## config.mk

```make
export PLATFORM = ihp-sg13g2
export DESIGN_NAME = mem_port_arbiter_flat
export DESIGN_NICKNAME = d
export VERILOG_FILES = /design/src/rtl/mem_port_arbiter_if.sv /design/src/rtl/mem_port_arbiter.sv /design/src/flat_wrapper.sv
export SDC_FILE = /design/constraint.sdc
export NUM_CORES = 1
export LEC_CHECK = 0
export BUFFER_PORTS_ARGS = -buffer_cell sg13g2_buf_2
export CAP_MARGIN = 5
export CORE_ASPECT_RATIO = 1.4
export CORE_UTILIZATION = 50
export DETAILED_ROUTE_END_ITERATION = 10
export PLACE_DENSITY = 0.81
export SLEW_MARGIN = 5
export SYNTH_ARGS = -nofsm -noshare
export SYNTH_HDL_FRONTEND = slang
export SYNTH_SLANG_ARGS = --single-unit
export TNS_END_PERCENT = 100
```

## constraint.sdc

```tcl
create_clock -name clk -period 1.35 [get_ports clk]
set_input_delay 0.27 -clock clk [delete_from_list [all_inputs] [get_ports clk]]
set_output_delay 0.27 -clock clk [all_outputs]
set_load 0.01 [all_outputs]
```

## src/rtl/mem_port_arbiter_if.sv

```systemverilog
// Bundle of the fetch, data and shared-memory signals around mem_port_arbiter.
//
// Fetch side : i_req, i_addr in; i_rdata, i_ack, i_err out of the arbiter.
// Data side  : d_req, d_we, d_addr, d_wdata, d_wmask in; d_rdata, d_ack, d_err out.
// Memory side: m_req, m_we, m_addr, m_wdata, m_wmask out; m_rdata, m_ack in.
//
// slave  : the arbiter's view (serves the requesters, drives the memory bus).
// master : the surrounding system's view (requesters plus memory).
interface mem_port_arbiter_if;
    logic        i_req;
    logic [31:0] i_addr;
    logic [31:0] i_rdata;
    logic        i_ack;
    logic        i_err;

    logic        d_req;
    logic        d_we;
    logic [31:0] d_addr;
    logic [31:0] d_wdata;
    logic [3:0]  d_wmask;
    logic [31:0] d_rdata;
    logic        d_ack;
    logic        d_err;

    logic        m_req;
    logic        m_we;
    logic [31:0] m_addr;
    logic [31:0] m_wdata;
    logic [3:0]  m_wmask;
    logic [31:0] m_rdata;
    logic        m_ack;

    modport slave (
        input  i_req, i_addr, d_req, d_we, d_addr, d_wdata, d_wmask, m_rdata, m_ack,
        output i_rdata, i_ack, i_err, d_rdata, d_ack, d_err,
        output m_req, m_we, m_addr, m_wdata, m_wmask
    );

    modport master (
        output i_req, i_addr, d_req, d_we, d_addr, d_wdata, d_wmask, m_rdata, m_ack,
        input  i_rdata, i_ack, i_err, d_rdata, d_ack, d_err,
        input  m_req, m_we, m_addr, m_wdata, m_wmask
    );
endinterface

```

## src/rtl/mem_port_arbiter.sv

```systemverilog
// Two-requester arbiter (instruction fetch, data load/store) for one shared memory port.
// One access is outstanding at a time; ties alternate via a last-grant pointer, and an
// access that waits TIMEOUT cycles for m_ack is aborted with an err pulse.
//
// Ports:
//   clk  - clock, rising edge
//   rst  - synchronous active-high reset
//   bus  - mem_port_arbiter_if.slave: fetch, data and shared-memory signal groups
// Parameter:
//   TIMEOUT - bus cycles a granted access may wait for m_ack (1..255)
module mem_port_arbiter #(
    parameter int unsigned TIMEOUT = 16
) (
    input logic               clk,
    input logic               rst,
    mem_port_arbiter_if.slave bus
);

    typedef enum logic [1:0] {StIdle, StBusyI, StBusyD} state_e;

    localparam logic [7:0] CountLast = 8'(TIMEOUT - 1);
    localparam logic       GrantI    = 1'b0;
    localparam logic       GrantD    = 1'b1;

    state_e      state_q, state_d;
    logic        last_grant_q, last_grant_d;
    logic [7:0]  count_q, count_d;
    logic        m_we_q, m_we_d;
    logic [31:0] m_addr_q, m_addr_d;
    logic [31:0] m_wdata_q, m_wdata_d;
    logic [3:0]  m_wmask_q, m_wmask_d;
    logic        i_ack_q, i_ack_d, i_err_q, i_err_d;
    logic        d_ack_q, d_ack_d, d_err_q, d_err_d;
    logic [31:0] i_rdata_q, i_rdata_d, d_rdata_q, d_rdata_d;

    // A requester whose completion pulse is showing this cycle is still holding its
    // finished request; it must not be granted again on it.
    logic i_elig, d_elig, pick_d;
    assign i_elig = bus.i_req && !i_ack_q && !i_err_q;
    assign d_elig = bus.d_req && !d_ack_q && !d_err_q;
    assign pick_d = d_elig && (!i_elig || (last_grant_q == GrantI));

    always_comb begin
        state_d      = state_q;
        last_grant_d = last_grant_q;
        count_d      = count_q;
        m_we_d       = m_we_q;
        m_addr_d     = m_addr_q;
        m_wdata_d    = m_wdata_q;
        m_wmask_d    = m_wmask_q;
        i_ack_d      = 1'b0;
        i_err_d      = 1'b0;
        d_ack_d      = 1'b0;
        d_err_d      = 1'b0;
        i_rdata_d    = i_rdata_q;
        d_rdata_d    = d_rdata_q;

        unique case (state_q)
            StIdle: begin
                if (pick_d) begin
                    state_d      = StBusyD;
                    last_grant_d = GrantD;
                    count_d      = 8'd0;
                    m_we_d       = bus.d_we;
                    m_addr_d     = bus.d_addr;
                    m_wdata_d    = bus.d_wdata;
                    m_wmask_d    = bus.d_we ? bus.d_wmask : 4'b0000;
                end else if (i_elig) begin
                    state_d      = StBusyI;
                    last_grant_d = GrantI;
                    count_d      = 8'd0;
                    m_we_d       = 1'b0;
                    m_addr_d     = bus.i_addr;
                    m_wdata_d    = 32'd0;
                    m_wmask_d    = 4'b0000;
                end
            end
            StBusyI, StBusyD: begin
                // m_ack is checked first so it beats a timeout in the same cycle.
                if (bus.m_ack) begin
                    state_d = StIdle;
                    if (state_q == StBusyI) begin
                        i_ack_d   = 1'b1;
                        i_rdata_d = bus.m_rdata;
                    end else begin
                        d_ack_d   = 1'b1;
                        d_rdata_d = m_we_q ? 32'd0 : bus.m_rdata;
                    end
                end else if (count_q == CountLast) begin
                    state_d = StIdle;
                    if (state_q == StBusyI) begin
                        i_err_d   = 1'b1;
                        i_rdata_d = 32'd0;
                    end else begin
                        d_err_d   = 1'b1;
                        d_rdata_d = 32'd0;
                    end
                end else begin
                    count_d = count_q + 8'd1;
                end
            end
            default: state_d = StIdle;
        endcase
    end

    always_ff @(posedge clk) begin
        if (rst) begin
            state_q      <= StIdle;
            last_grant_q <= GrantI;
            count_q      <= 8'd0;
            m_we_q       <= 1'b0;
            m_addr_q     <= 32'd0;
            m_wdata_q    <= 32'd0;
            m_wmask_q    <= 4'b0000;
            i_ack_q      <= 1'b0;
            i_err_q      <= 1'b0;
            d_ack_q      <= 1'b0;
            d_err_q      <= 1'b0;
            i_rdata_q    <= 32'd0;
            d_rdata_q    <= 32'd0;
        end else begin
            state_q      <= state_d;
            last_grant_q <= last_grant_d;
            count_q      <= count_d;
            m_we_q       <= m_we_d;
            m_addr_q     <= m_addr_d;
            m_wdata_q    <= m_wdata_d;
            m_wmask_q    <= m_wmask_d;
            i_ack_q      <= i_ack_d;
            i_err_q      <= i_err_d;
            d_ack_q      <= d_ack_d;
            d_err_q      <= d_err_d;
            i_rdata_q    <= i_rdata_d;
            d_rdata_q    <= d_rdata_d;
        end
    end

    // m_req decodes straight from the registered state, so it is glitch-free.
    assign bus.m_req   = (state_q != StIdle);
    assign bus.m_we    = m_we_q;
    assign bus.m_addr  = m_addr_q;
    assign bus.m_wdata = m_wdata_q;
    assign bus.m_wmask = m_wmask_q;
    assign bus.i_ack   = i_ack_q;
    assign bus.i_err   = i_err_q;
    assign bus.i_rdata = i_rdata_q;
    assign bus.d_ack   = d_ack_q;
    assign bus.d_err   = d_err_q;
    assign bus.d_rdata = d_rdata_q;

endmodule

```

## src/flat_wrapper.sv

```systemverilog
// flat-port wrapper written by rule: the top's interface ports become plain ports
module mem_port_arbiter_flat 
#(
    parameter int unsigned TIMEOUT = 16
)
  (clk, rst, bus_i_req, bus_i_addr, bus_d_req, bus_d_we, bus_d_addr, bus_d_wdata, bus_d_wmask, bus_m_rdata, bus_m_ack, bus_i_rdata, bus_i_ack, bus_i_err, bus_d_rdata, bus_d_ack, bus_d_err, bus_m_req, bus_m_we, bus_m_addr, bus_m_wdata, bus_m_wmask);
  mem_port_arbiter_if bus_i ();
  input logic clk;
  input logic rst;
  input wire logic [$bits(bus_i.i_req)-1:0] bus_i_req;
  input wire logic [$bits(bus_i.i_addr)-1:0] bus_i_addr;
  input wire logic [$bits(bus_i.d_req)-1:0] bus_d_req;
  input wire logic [$bits(bus_i.d_we)-1:0] bus_d_we;
  input wire logic [$bits(bus_i.d_addr)-1:0] bus_d_addr;
  input wire logic [$bits(bus_i.d_wdata)-1:0] bus_d_wdata;
  input wire logic [$bits(bus_i.d_wmask)-1:0] bus_d_wmask;
  input wire logic [$bits(bus_i.m_rdata)-1:0] bus_m_rdata;
  input wire logic [$bits(bus_i.m_ack)-1:0] bus_m_ack;
  output wire logic [$bits(bus_i.i_rdata)-1:0] bus_i_rdata;
  output wire logic [$bits(bus_i.i_ack)-1:0] bus_i_ack;
  output wire logic [$bits(bus_i.i_err)-1:0] bus_i_err;
  output wire logic [$bits(bus_i.d_rdata)-1:0] bus_d_rdata;
  output wire logic [$bits(bus_i.d_ack)-1:0] bus_d_ack;
  output wire logic [$bits(bus_i.d_err)-1:0] bus_d_err;
  output wire logic [$bits(bus_i.m_req)-1:0] bus_m_req;
  output wire logic [$bits(bus_i.m_we)-1:0] bus_m_we;
  output wire logic [$bits(bus_i.m_addr)-1:0] bus_m_addr;
  output wire logic [$bits(bus_i.m_wdata)-1:0] bus_m_wdata;
  output wire logic [$bits(bus_i.m_wmask)-1:0] bus_m_wmask;
  assign bus_i.i_req = bus_i_req;
  assign bus_i.i_addr = bus_i_addr;
  assign bus_i.d_req = bus_d_req;
  assign bus_i.d_we = bus_d_we;
  assign bus_i.d_addr = bus_d_addr;
  assign bus_i.d_wdata = bus_d_wdata;
  assign bus_i.d_wmask = bus_d_wmask;
  assign bus_i.m_rdata = bus_m_rdata;
  assign bus_i.m_ack = bus_m_ack;
  assign bus_i_rdata = bus_i.i_rdata;
  assign bus_i_ack = bus_i.i_ack;
  assign bus_i_err = bus_i.i_err;
  assign bus_d_rdata = bus_i.d_rdata;
  assign bus_d_ack = bus_i.d_ack;
  assign bus_d_err = bus_i.d_err;
  assign bus_m_req = bus_i.m_req;
  assign bus_m_we = bus_i.m_we;
  assign bus_m_addr = bus_i.m_addr;
  assign bus_m_wdata = bus_i.m_wdata;
  assign bus_m_wmask = bus_i.m_wmask;
  mem_port_arbiter #(.TIMEOUT(TIMEOUT)) u_core (.clk(clk), .rst(rst), .bus(bus_i));
endmodule
```

==> results of run 1 <==
## sequential cells by signal, summed over array words and instances (netlist names)
register             count
u_core.bus.m_wdata      32
u_core.count_q           8
u_core.last_grant_q      1
u_core.bus.m_wmask       4
u_core.bus.d_rdata      32
u_core.bus.d_err         1
u_core.state_q           2
u_core.bus.i_ack         1
u_core.bus.i_rdata      32
u_core.bus.m_addr       32
u_core.bus.d_ack         1
u_core.bus.m_we          1
u_core.bus.i_err         1
## power breakdown
group	internal, mW	total, mW	switching [mW]
Sequential	6.27	6.36	0.0826
Clock	3.53	5.07	1.53
Combinational	0.516	1.11	0.597
## what timing repair did
action                     4_1_cts  5_1_grt
resized for setup                2        5
setup buffers                    1        8
hold endpoints to repair         0        0
setup endpoints to repair        8       81
pin swaps                        1        2
## routing by layer
layer	GRT usage, %	routed length (um)	part of all wire (%)	vias up
Metal1	-	-	-	3284
Metal2	30.7	17500	58	2836
Metal3	15.1	11800	39	138
Metal4	0.0249	980	3.2	4
Metal5	0	5	0.017	-
## placed cells by master (no fill, tap or decap)
cell	instances
inv_1	87
buf_4	4
a21oi_2	1
and4_1	1
nand2b_1	4
nand3_1	39
a21o_1	32
a221oi_1	2
dfrbpq_1	148
nor4_1	2
tiehi	148
and3_1	1
nand4_1	3
buf_16	16
buf_2	292
mux2_1	35
and2_1	1
buf_8	41
or2_1	3
a22oi_1	34
a21oi_1	42
nor2_2	1
nor2_1	75
nand2_1	72
buf_1	65
nor4_2	2
o21ai_1	42
or2_2	3
nor3_2	1
nor3_1	8
## kinds of logic (layout without fill, tap and decap cells)
logic type | Yosys count | after routing | share of synthesized area (%)
and+or+nand+nor | 216 | 216 | 14.2
AOI/OAI and AO/OA | 153 | 153 | 12.9
DFF | 148 | 148 | 59.1
buffers and inverters | 131 | 505 | 8.48
muxes | 35 | 35 | 5.18
other | 1 | 148 | 0.0592
## stage by stage
| stage | power (mW) | utilization (%) |
|---|---|---|
| 6_report | 12.5 | 73.6 |
| 5_1_grt | 12.9 | 73.6 |
| 2_1_floorplan | 6.97 | - |
| 4_1_cts | 12.6 | 73.3 |
| 3_5_place_dp | 7.48 | 66.7 |
| 3_3_place_gp | 7.45 | 66.7 |
## worst max-delay path: cells and delay by family, from the launching register on
family	cells	cell delay, ps
buf+inv	3	460
compound gates	2	270
flops	1	210
simple gates	1	210
## worst paths after layout
kind	endpoint	startpoint	cells after the start
max	u_core.bus.m_wdata[24]$_SDFFE_PP0P_	u_core.state_q[0]$_SDFFE_PP0P_	6
min	u_core.bus.m_wdata[25]$_SDFFE_PP0P_	bus_d_wdata[25]	3
max reg2reg	u_core.bus.m_wdata[24]$_SDFFE_PP0P_	u_core.state_q[0]$_SDFFE_PP0P_	6
min reg2reg	u_core.bus.d_rdata[10]$_SDFFE_PP0P_	u_core.bus.d_rdata[10]$_SDFFE_PP0P_	2
## layout make-up
cell class                      instances  area (sq um)  area share [%]
Inverter                               75           408            2.31
Tie cell                              148          1070            6.09
Timing Repair Buffer                  369          3370            19.1
Sequential cell                       148          7250            41.1
Clock inverter                         12          65.3           0.370
Multi-Input combinational cell        404          3970            22.5
Clock buffer                           49          1500            8.53
==> flow_summary_export.csv, run 1 <==
group,metric,value,unit
synth,post_synth_main_area_contributors,"dfrbpq_1 (59%), mux2_1 (5.2%), nor2_1 (4.4%)",
worst_setup_path,worst-path-max-fanout,8,
clocking,insertion_delay_of_the_later_clocked_pin_in_the_worst_skew_pair,370,ps
die,core-area,24000,sq um
clocking,cts_tree,"built",
placement,count_of_placed_standard_cells_including_taps,1136,
sta,fanout_violations,1,
pwr,p_leak,529,nW
global_routing,antenna_found_initial,0,
drt,vias,6262,
worst_setup_path,crit_chain,"or2_1 -> o21ai_1 -> buf_8 -> buf_1 -> buf_1 -> o21ai_1",
layout,synthToLayoutAreaGrowth,43.9,%
clocking,cts_max_level,5,
synth,post-synth-top-count-cell,"dfrbpq_1",
sta,final-setup-viol-count,0,
worst_setup_path,ff2ff_setup_slack,80,ps
placement,placement.cell_area,16000,sq um
synth,post_synth_num_cell_types,28,
placement,place_hpwl,23.9,mm
drt,drt-total-wl,30.3,mm
run,max_cap_violations,0,
synth,post_synthesis_instance_total,684,
drt,drcViolationCount,0,
sta,final.min_clock_period,1270,ps
synth,synth-main-ff-cell,"dfrbpq_1",
min_path,hold_class,"input pin to flop",
clocking,cts.sinks,148,
clocking,max-clock-path-buffers,3,
die,die_x,167,um
outcome,run_status,"finished with violations",
die,effective_utilization_at_floorplan,51.2,%
sta,finalCritPeriodShare,93.8,%
clocking,cts.clk_slew.worst_paths,30,ps
sta,finalWorstSetupSlack,83.6,ps
sta,relSlewSlack,92.5,%
placement,io_buffers,275,
synth,synthesis.area,12300,sq um
drt,vias_per_cell,5.20,
clocking,cts_root_buffer_type,"buf_8",
die,dieHeight,220,um
worst_setup_path,critPathArrivalTime,1510,ps
worst_setup_path,timing.critical_path.slowest_cell_delay,210,ps
sta,highest_clock_rate,790,MHz
synth,yosys_register_bits,148,
die,num_rows,48,
sta,slew_viols_final,0,
placement,pre_cts_slack,-153,ps
global_routing,globalRouteOverflowTotal,0,
global_routing,maximum_number_of_pins_on_one_net_before_global_route_repair,17,
pwr,vdd_ir_drop_max,20.2,mV
outcome,failed_checks,"fanout limit",
layout,layout-drive-gt1-share,30.0,%
sta,tightest_slew,188,ps
drt,routed_wire_length_per_instance,25.1,um
sta,tns,0,ps
synth,yosys_warnings,1,
sta,hold_violations,0,
layout,diodes,0,
layout,fin_cells,1205,
synth,top_post_synthesis_cells_by_count,"dfrbpq_1 (148), inv_1 (75), nor2_1 (75)",
global_routing,first_global_vias,6303,
worst_setup_path,worst_setup_path_start_kind,"flop",
synth,synth_area_leader_cell,"dfrbpq_1",
layout,net_count_final,1333,
drt,antenna_violating_nets_remaining,0,
clocking,ctsHoldBuffers,0,
placement,gp_congestion,0.559,
sta,skew,11.6,ps
synth,post-synth-top-area-fraction,59.1,%
sta,timing.hold.ws,65.6,ps
synth,synth.avg_cell_area,17.9,sq um
layout,count_of_filler_cells_inserted_in_the_layout,1047,
global_routing,grt_util_all_layers,11.0,%
worst_setup_path,critPathRequiredTime,1600,ps
synth,ys_seq_area_share,59.1,%
die,floorplan.io_pins,276,
die,well_tap_count,0,
drt,initialDrtViolationCount,359,
clocking,cts-buffers-inserted,49,
drt,drt_first_pass_iters,5,
pwr,power_per_cell_area,711,nW/um^2
sta,grt_setup_unrepaired,"no",
die,design.die.area,36900,sq um
worst_setup_path,worst_path_max_delay_cell,"dfrbpq_1",
global_routing,grt_pass1_wl,45.1,mm
layout,final_area,17600,sq um
worst_setup_path,endpoint_kind,"flop",
worst_setup_path,timing_worst_setup_path_type,"flop to flop",
Power figures use the tool's default switching activity.
==> inputs of run 2 (changes only) <==
CORE_UTILIZATION = 46   (was 50)
PLACE_DENSITY = 0.79   (was 0.81)
clock period = 1.1 ns   (was 1.35 ns; I/O delays follow)
==> run 2 against run 1 <==
Net effect: power is 27% higher; combinational power up 65%; sequential power grew 23%; cell count is 4.3% higher; first-iteration DRC count up 4.7%; die area increased by 7.1%; critical path depth up 2; wire length is 5.7% higher; the run ends with fanout limit, setup timing unresolved; maximum frequency is 13% higher; setup slack got worse by 100 ps; clock power grew 24%; utilization up 1.1 points.
==> flow_summary_export.csv, run 2 (same netlist as run 1, synthesis figures left out) <==
group,metric,value,unit
worst_setup_path,cp-startpoint,"u_core.count_q[6]$_SDFFE_PP0P_",
outcome,failed_checks,"fanout limit, setup timing",
drt,vias_per_cell,5.19,
sta,final.min_clock_period,1120,ps
worst_setup_path,r2r_end,"u_core.bus.d_rdata[3]$_SDFFE_PP0P_",
pwr,intPower,13.0,mW
placement,place_hpwl,23.9,mm
layout,synthToLayoutAreaGrowth,58.2,%
outcome,run_status,"finished with violations",
worst_setup_path,worst-path-max-fanout,8,
min_path,hold_depth,3,
die,well_tap_count,0,
clocking,insertion_delay_of_the_later_clocked_pin_in_the_worst_skew_pair,370,ps
placement,gp_congestion,0.567,
sta,highest_clock_rate,895,MHz
die,num_rows,50,
pwr,power_per_cell_area,820,nW/um^2
sta,slew_viols_final,0,
drt,vias,6520,
clocking,cts-buffers-inserted,49,
pwr,power.share.sequential,49.1,%
clocking,cts_max_level,5,
layout,diodes,0,
global_routing,globalRouteOverflowTotal,0,
worst_setup_path,ff2ff_setup_slack,-20,ps
pwr,switchingPower,2.87,mW
clocking,cts.clk_slew.worst_paths,30,ps
global_routing,gr-usage-metal2,28.3,%
global_routing,grt_pass1_wl,45.4,mm
drt,initialDrtViolationCount,376,
drt,drcViolationCount,0,
clocking,max-clock-path-buffers,3,
sta,finalWorstSetupSlack,-17.3,ps
worst_setup_path,critPathCapture,"u_core.bus.d_rdata[3]$_SDFFE_PP0P_",
sta,finalCritPeriodShare,102,%
drt,drt_first_pass_iters,4,
die,dieHeight,228,um
global_routing,antenna_found_initial,0,
global_routing,use_metal4,0.0811,%
die,die_x,173,um
worst_setup_path,worst_setup_path_start_kind,"flop",
worst_setup_path,critPathRequiredTime,1330,ps
clocking,cts.sinks,148,
sta,hold_violations,0,
worst_setup_path,worst-r2r-cell-count,8,
layout,layout-drive-gt1-share,37.6,%
worst_setup_path,critPathArrivalTime,1350,ps
sta,grt_setup_unrepaired,"yes",
die,core-area,25900,sq um
die,design.die.area,39500,sq um
placement,io_buffers,275,
worst_setup_path,endpoint_kind,"flop",
global_routing,first_global_vias,6431,
pwr,vdd_ir_drop_max,14.0,mV
pwr,power.share.combinational,11.5,%
global_routing,top_usage_layer,"Metal2",
worst_setup_path,r2r_path_start,"u_core.count_q[6]$_SDFFE_PP0P_",
sta,skew,11.8,ps
sta,tns,-71.2,ps
layout,final_common_cell,"buf_2",
die,effective_utilization_at_floorplan,47.3,%
global_routing,grt_util_all_layers,10.0,%
pwr,total_power,15.9,mW
sta,final-setup-viol-count,10,
layout,net_count_final,1385,
sta,fanout_violations,1,
min_path,hold_class,"input pin to flop",
clocking,cts_tree,"built",
global_routing,maximum_number_of_pins_on_one_net_before_global_route_repair,17,
drt,drt-total-wl,32.0,mm
sta,relSlewSlack,91.6,%
pwr,switching_share,18.1,%
clocking,cts_root_buffer_type,"buf_8",
drt,routed_wire_length_per_instance,25.4,um
die,floorplan.io_pins,276,
sta,tightest_slew,212,ps
pwr,p_leak,593,nW
layout,final_cell_mix,"buf_2 (297), tiehi (148), dfrbpq_1 (141)",
drt,antenna_violating_nets_remaining,0,
worst_setup_path,timing_worst_setup_path_type,"flop to flop",
run,max_cap_violations,0,
global_routing,gr-usage-metal3,13.7,%
pwr,clockPowerShare,39.4,%
## run 2: changes by cell type in the layout (fill, tap and decap cells not counted), sizes merged
cell,before,now
buf,418,466
dlygate4sd3,0,4
## run 2: area by class of cell
| type | instances | area (sq um) |
|---|---|---|
| Timing Repair Buffer | 421 | 4880 |
| Clock inverter | 12 | 65.3 |
| Sequential cell | 148 | 7260 |
| Tie cell | 148 | 1070 |
| Inverter | 75 | 408 |
| Fill cell | 1063 | 6550 |
| Clock buffer | 49 | 1500 |
| Multi-Input combinational cell | 404 | 4190 |
## run 2: how the worst min path moves through the flow
stage	from	end	slack, ps
floorplan	u_core.state_q[0]$_SDFFE_PP0P_	u_core.state_q[1]$_SDFFE_PP0P_	280
global placement	u_core.bus.d_rdata[19]$_SDFFE_PP0P_	u_core.bus.d_rdata[19]$_SDFFE_PP0P_	280
detailed placement	u_core.bus.d_rdata[19]$_SDFFE_PP0P_	u_core.bus.d_rdata[19]$_SDFFE_PP0P_	280
CTS	bus_d_wdata[28]	u_core.bus.m_wdata[28]$_SDFFE_PP0P_	2
global route	bus_d_wdata[11]	u_core.bus.m_wdata[11]$_SDFFE_PP0P_	-1
finish	bus_d_wdata[11]	u_core.bus.m_wdata[11]$_SDFFE_PP0P_	20
## run 2: per-layer routing
layer	part of all wire, %	routed length (um)
Metal2	59	18800
Metal3	37	11900
Metal4	4.0	1270
Metal5	0.0063	2
## run 2: critical path, stage by stage (launching register included)
cell	delay, ps
dfrbpq_2	180
nor4_2	180
a21oi_2	120
or2_1	140
buf_1	80
buf_2	80
buf_8	90
nand2_1	40
a21oi_1	60
## run 2: through the flow
step / area (sq um) / std cells / util [%] / setup slack [ps] / hold slack (ps)
2_1_floorplan: 13300 / 831 / - / -14.1 / 284
3_3_place_gp: 16500 / 1166 / 63.6 / -38.4 / 279
3_5_place_dp: 16500 / 1167 / 63.7 / -153 / 284
4_1_cts: 18300 / 1235 / 70.4 / -13.5 / 1.60
5_1_grt: 19400 / 1257 / 74.7 / -109 / -1.22
6_report: 19400 / 1257 / 74.7 / -17.3 / 24.4
## run 2: power by group through the flow
stage / registers (mW) / logic (mW) / clock network, mW
final: 7.80 / 1.83 / 6.27
after global routing: 7.82 / 1.97 / 6.58
after CTS: 7.80 / 1.49 / 6.30
after detailed placement: 7.85 / 1.44 / 0
after global placement: 7.85 / 1.41 / 0
after floorplan: 7.90 / 0.650 / 0
## run 2: what timing repair did
| item | in CTS | in global routing |
|---|---|---|
| pin swaps | 22 | 71 |
| endpoints found under the hold margin | 0 | 4 |
| setup endpoints to repair | 107 | 136 |
| gates resized for setup | 25 | 119 |
| setup buffers | 8 | 18 |
| hold buffers | 0 | 4 |
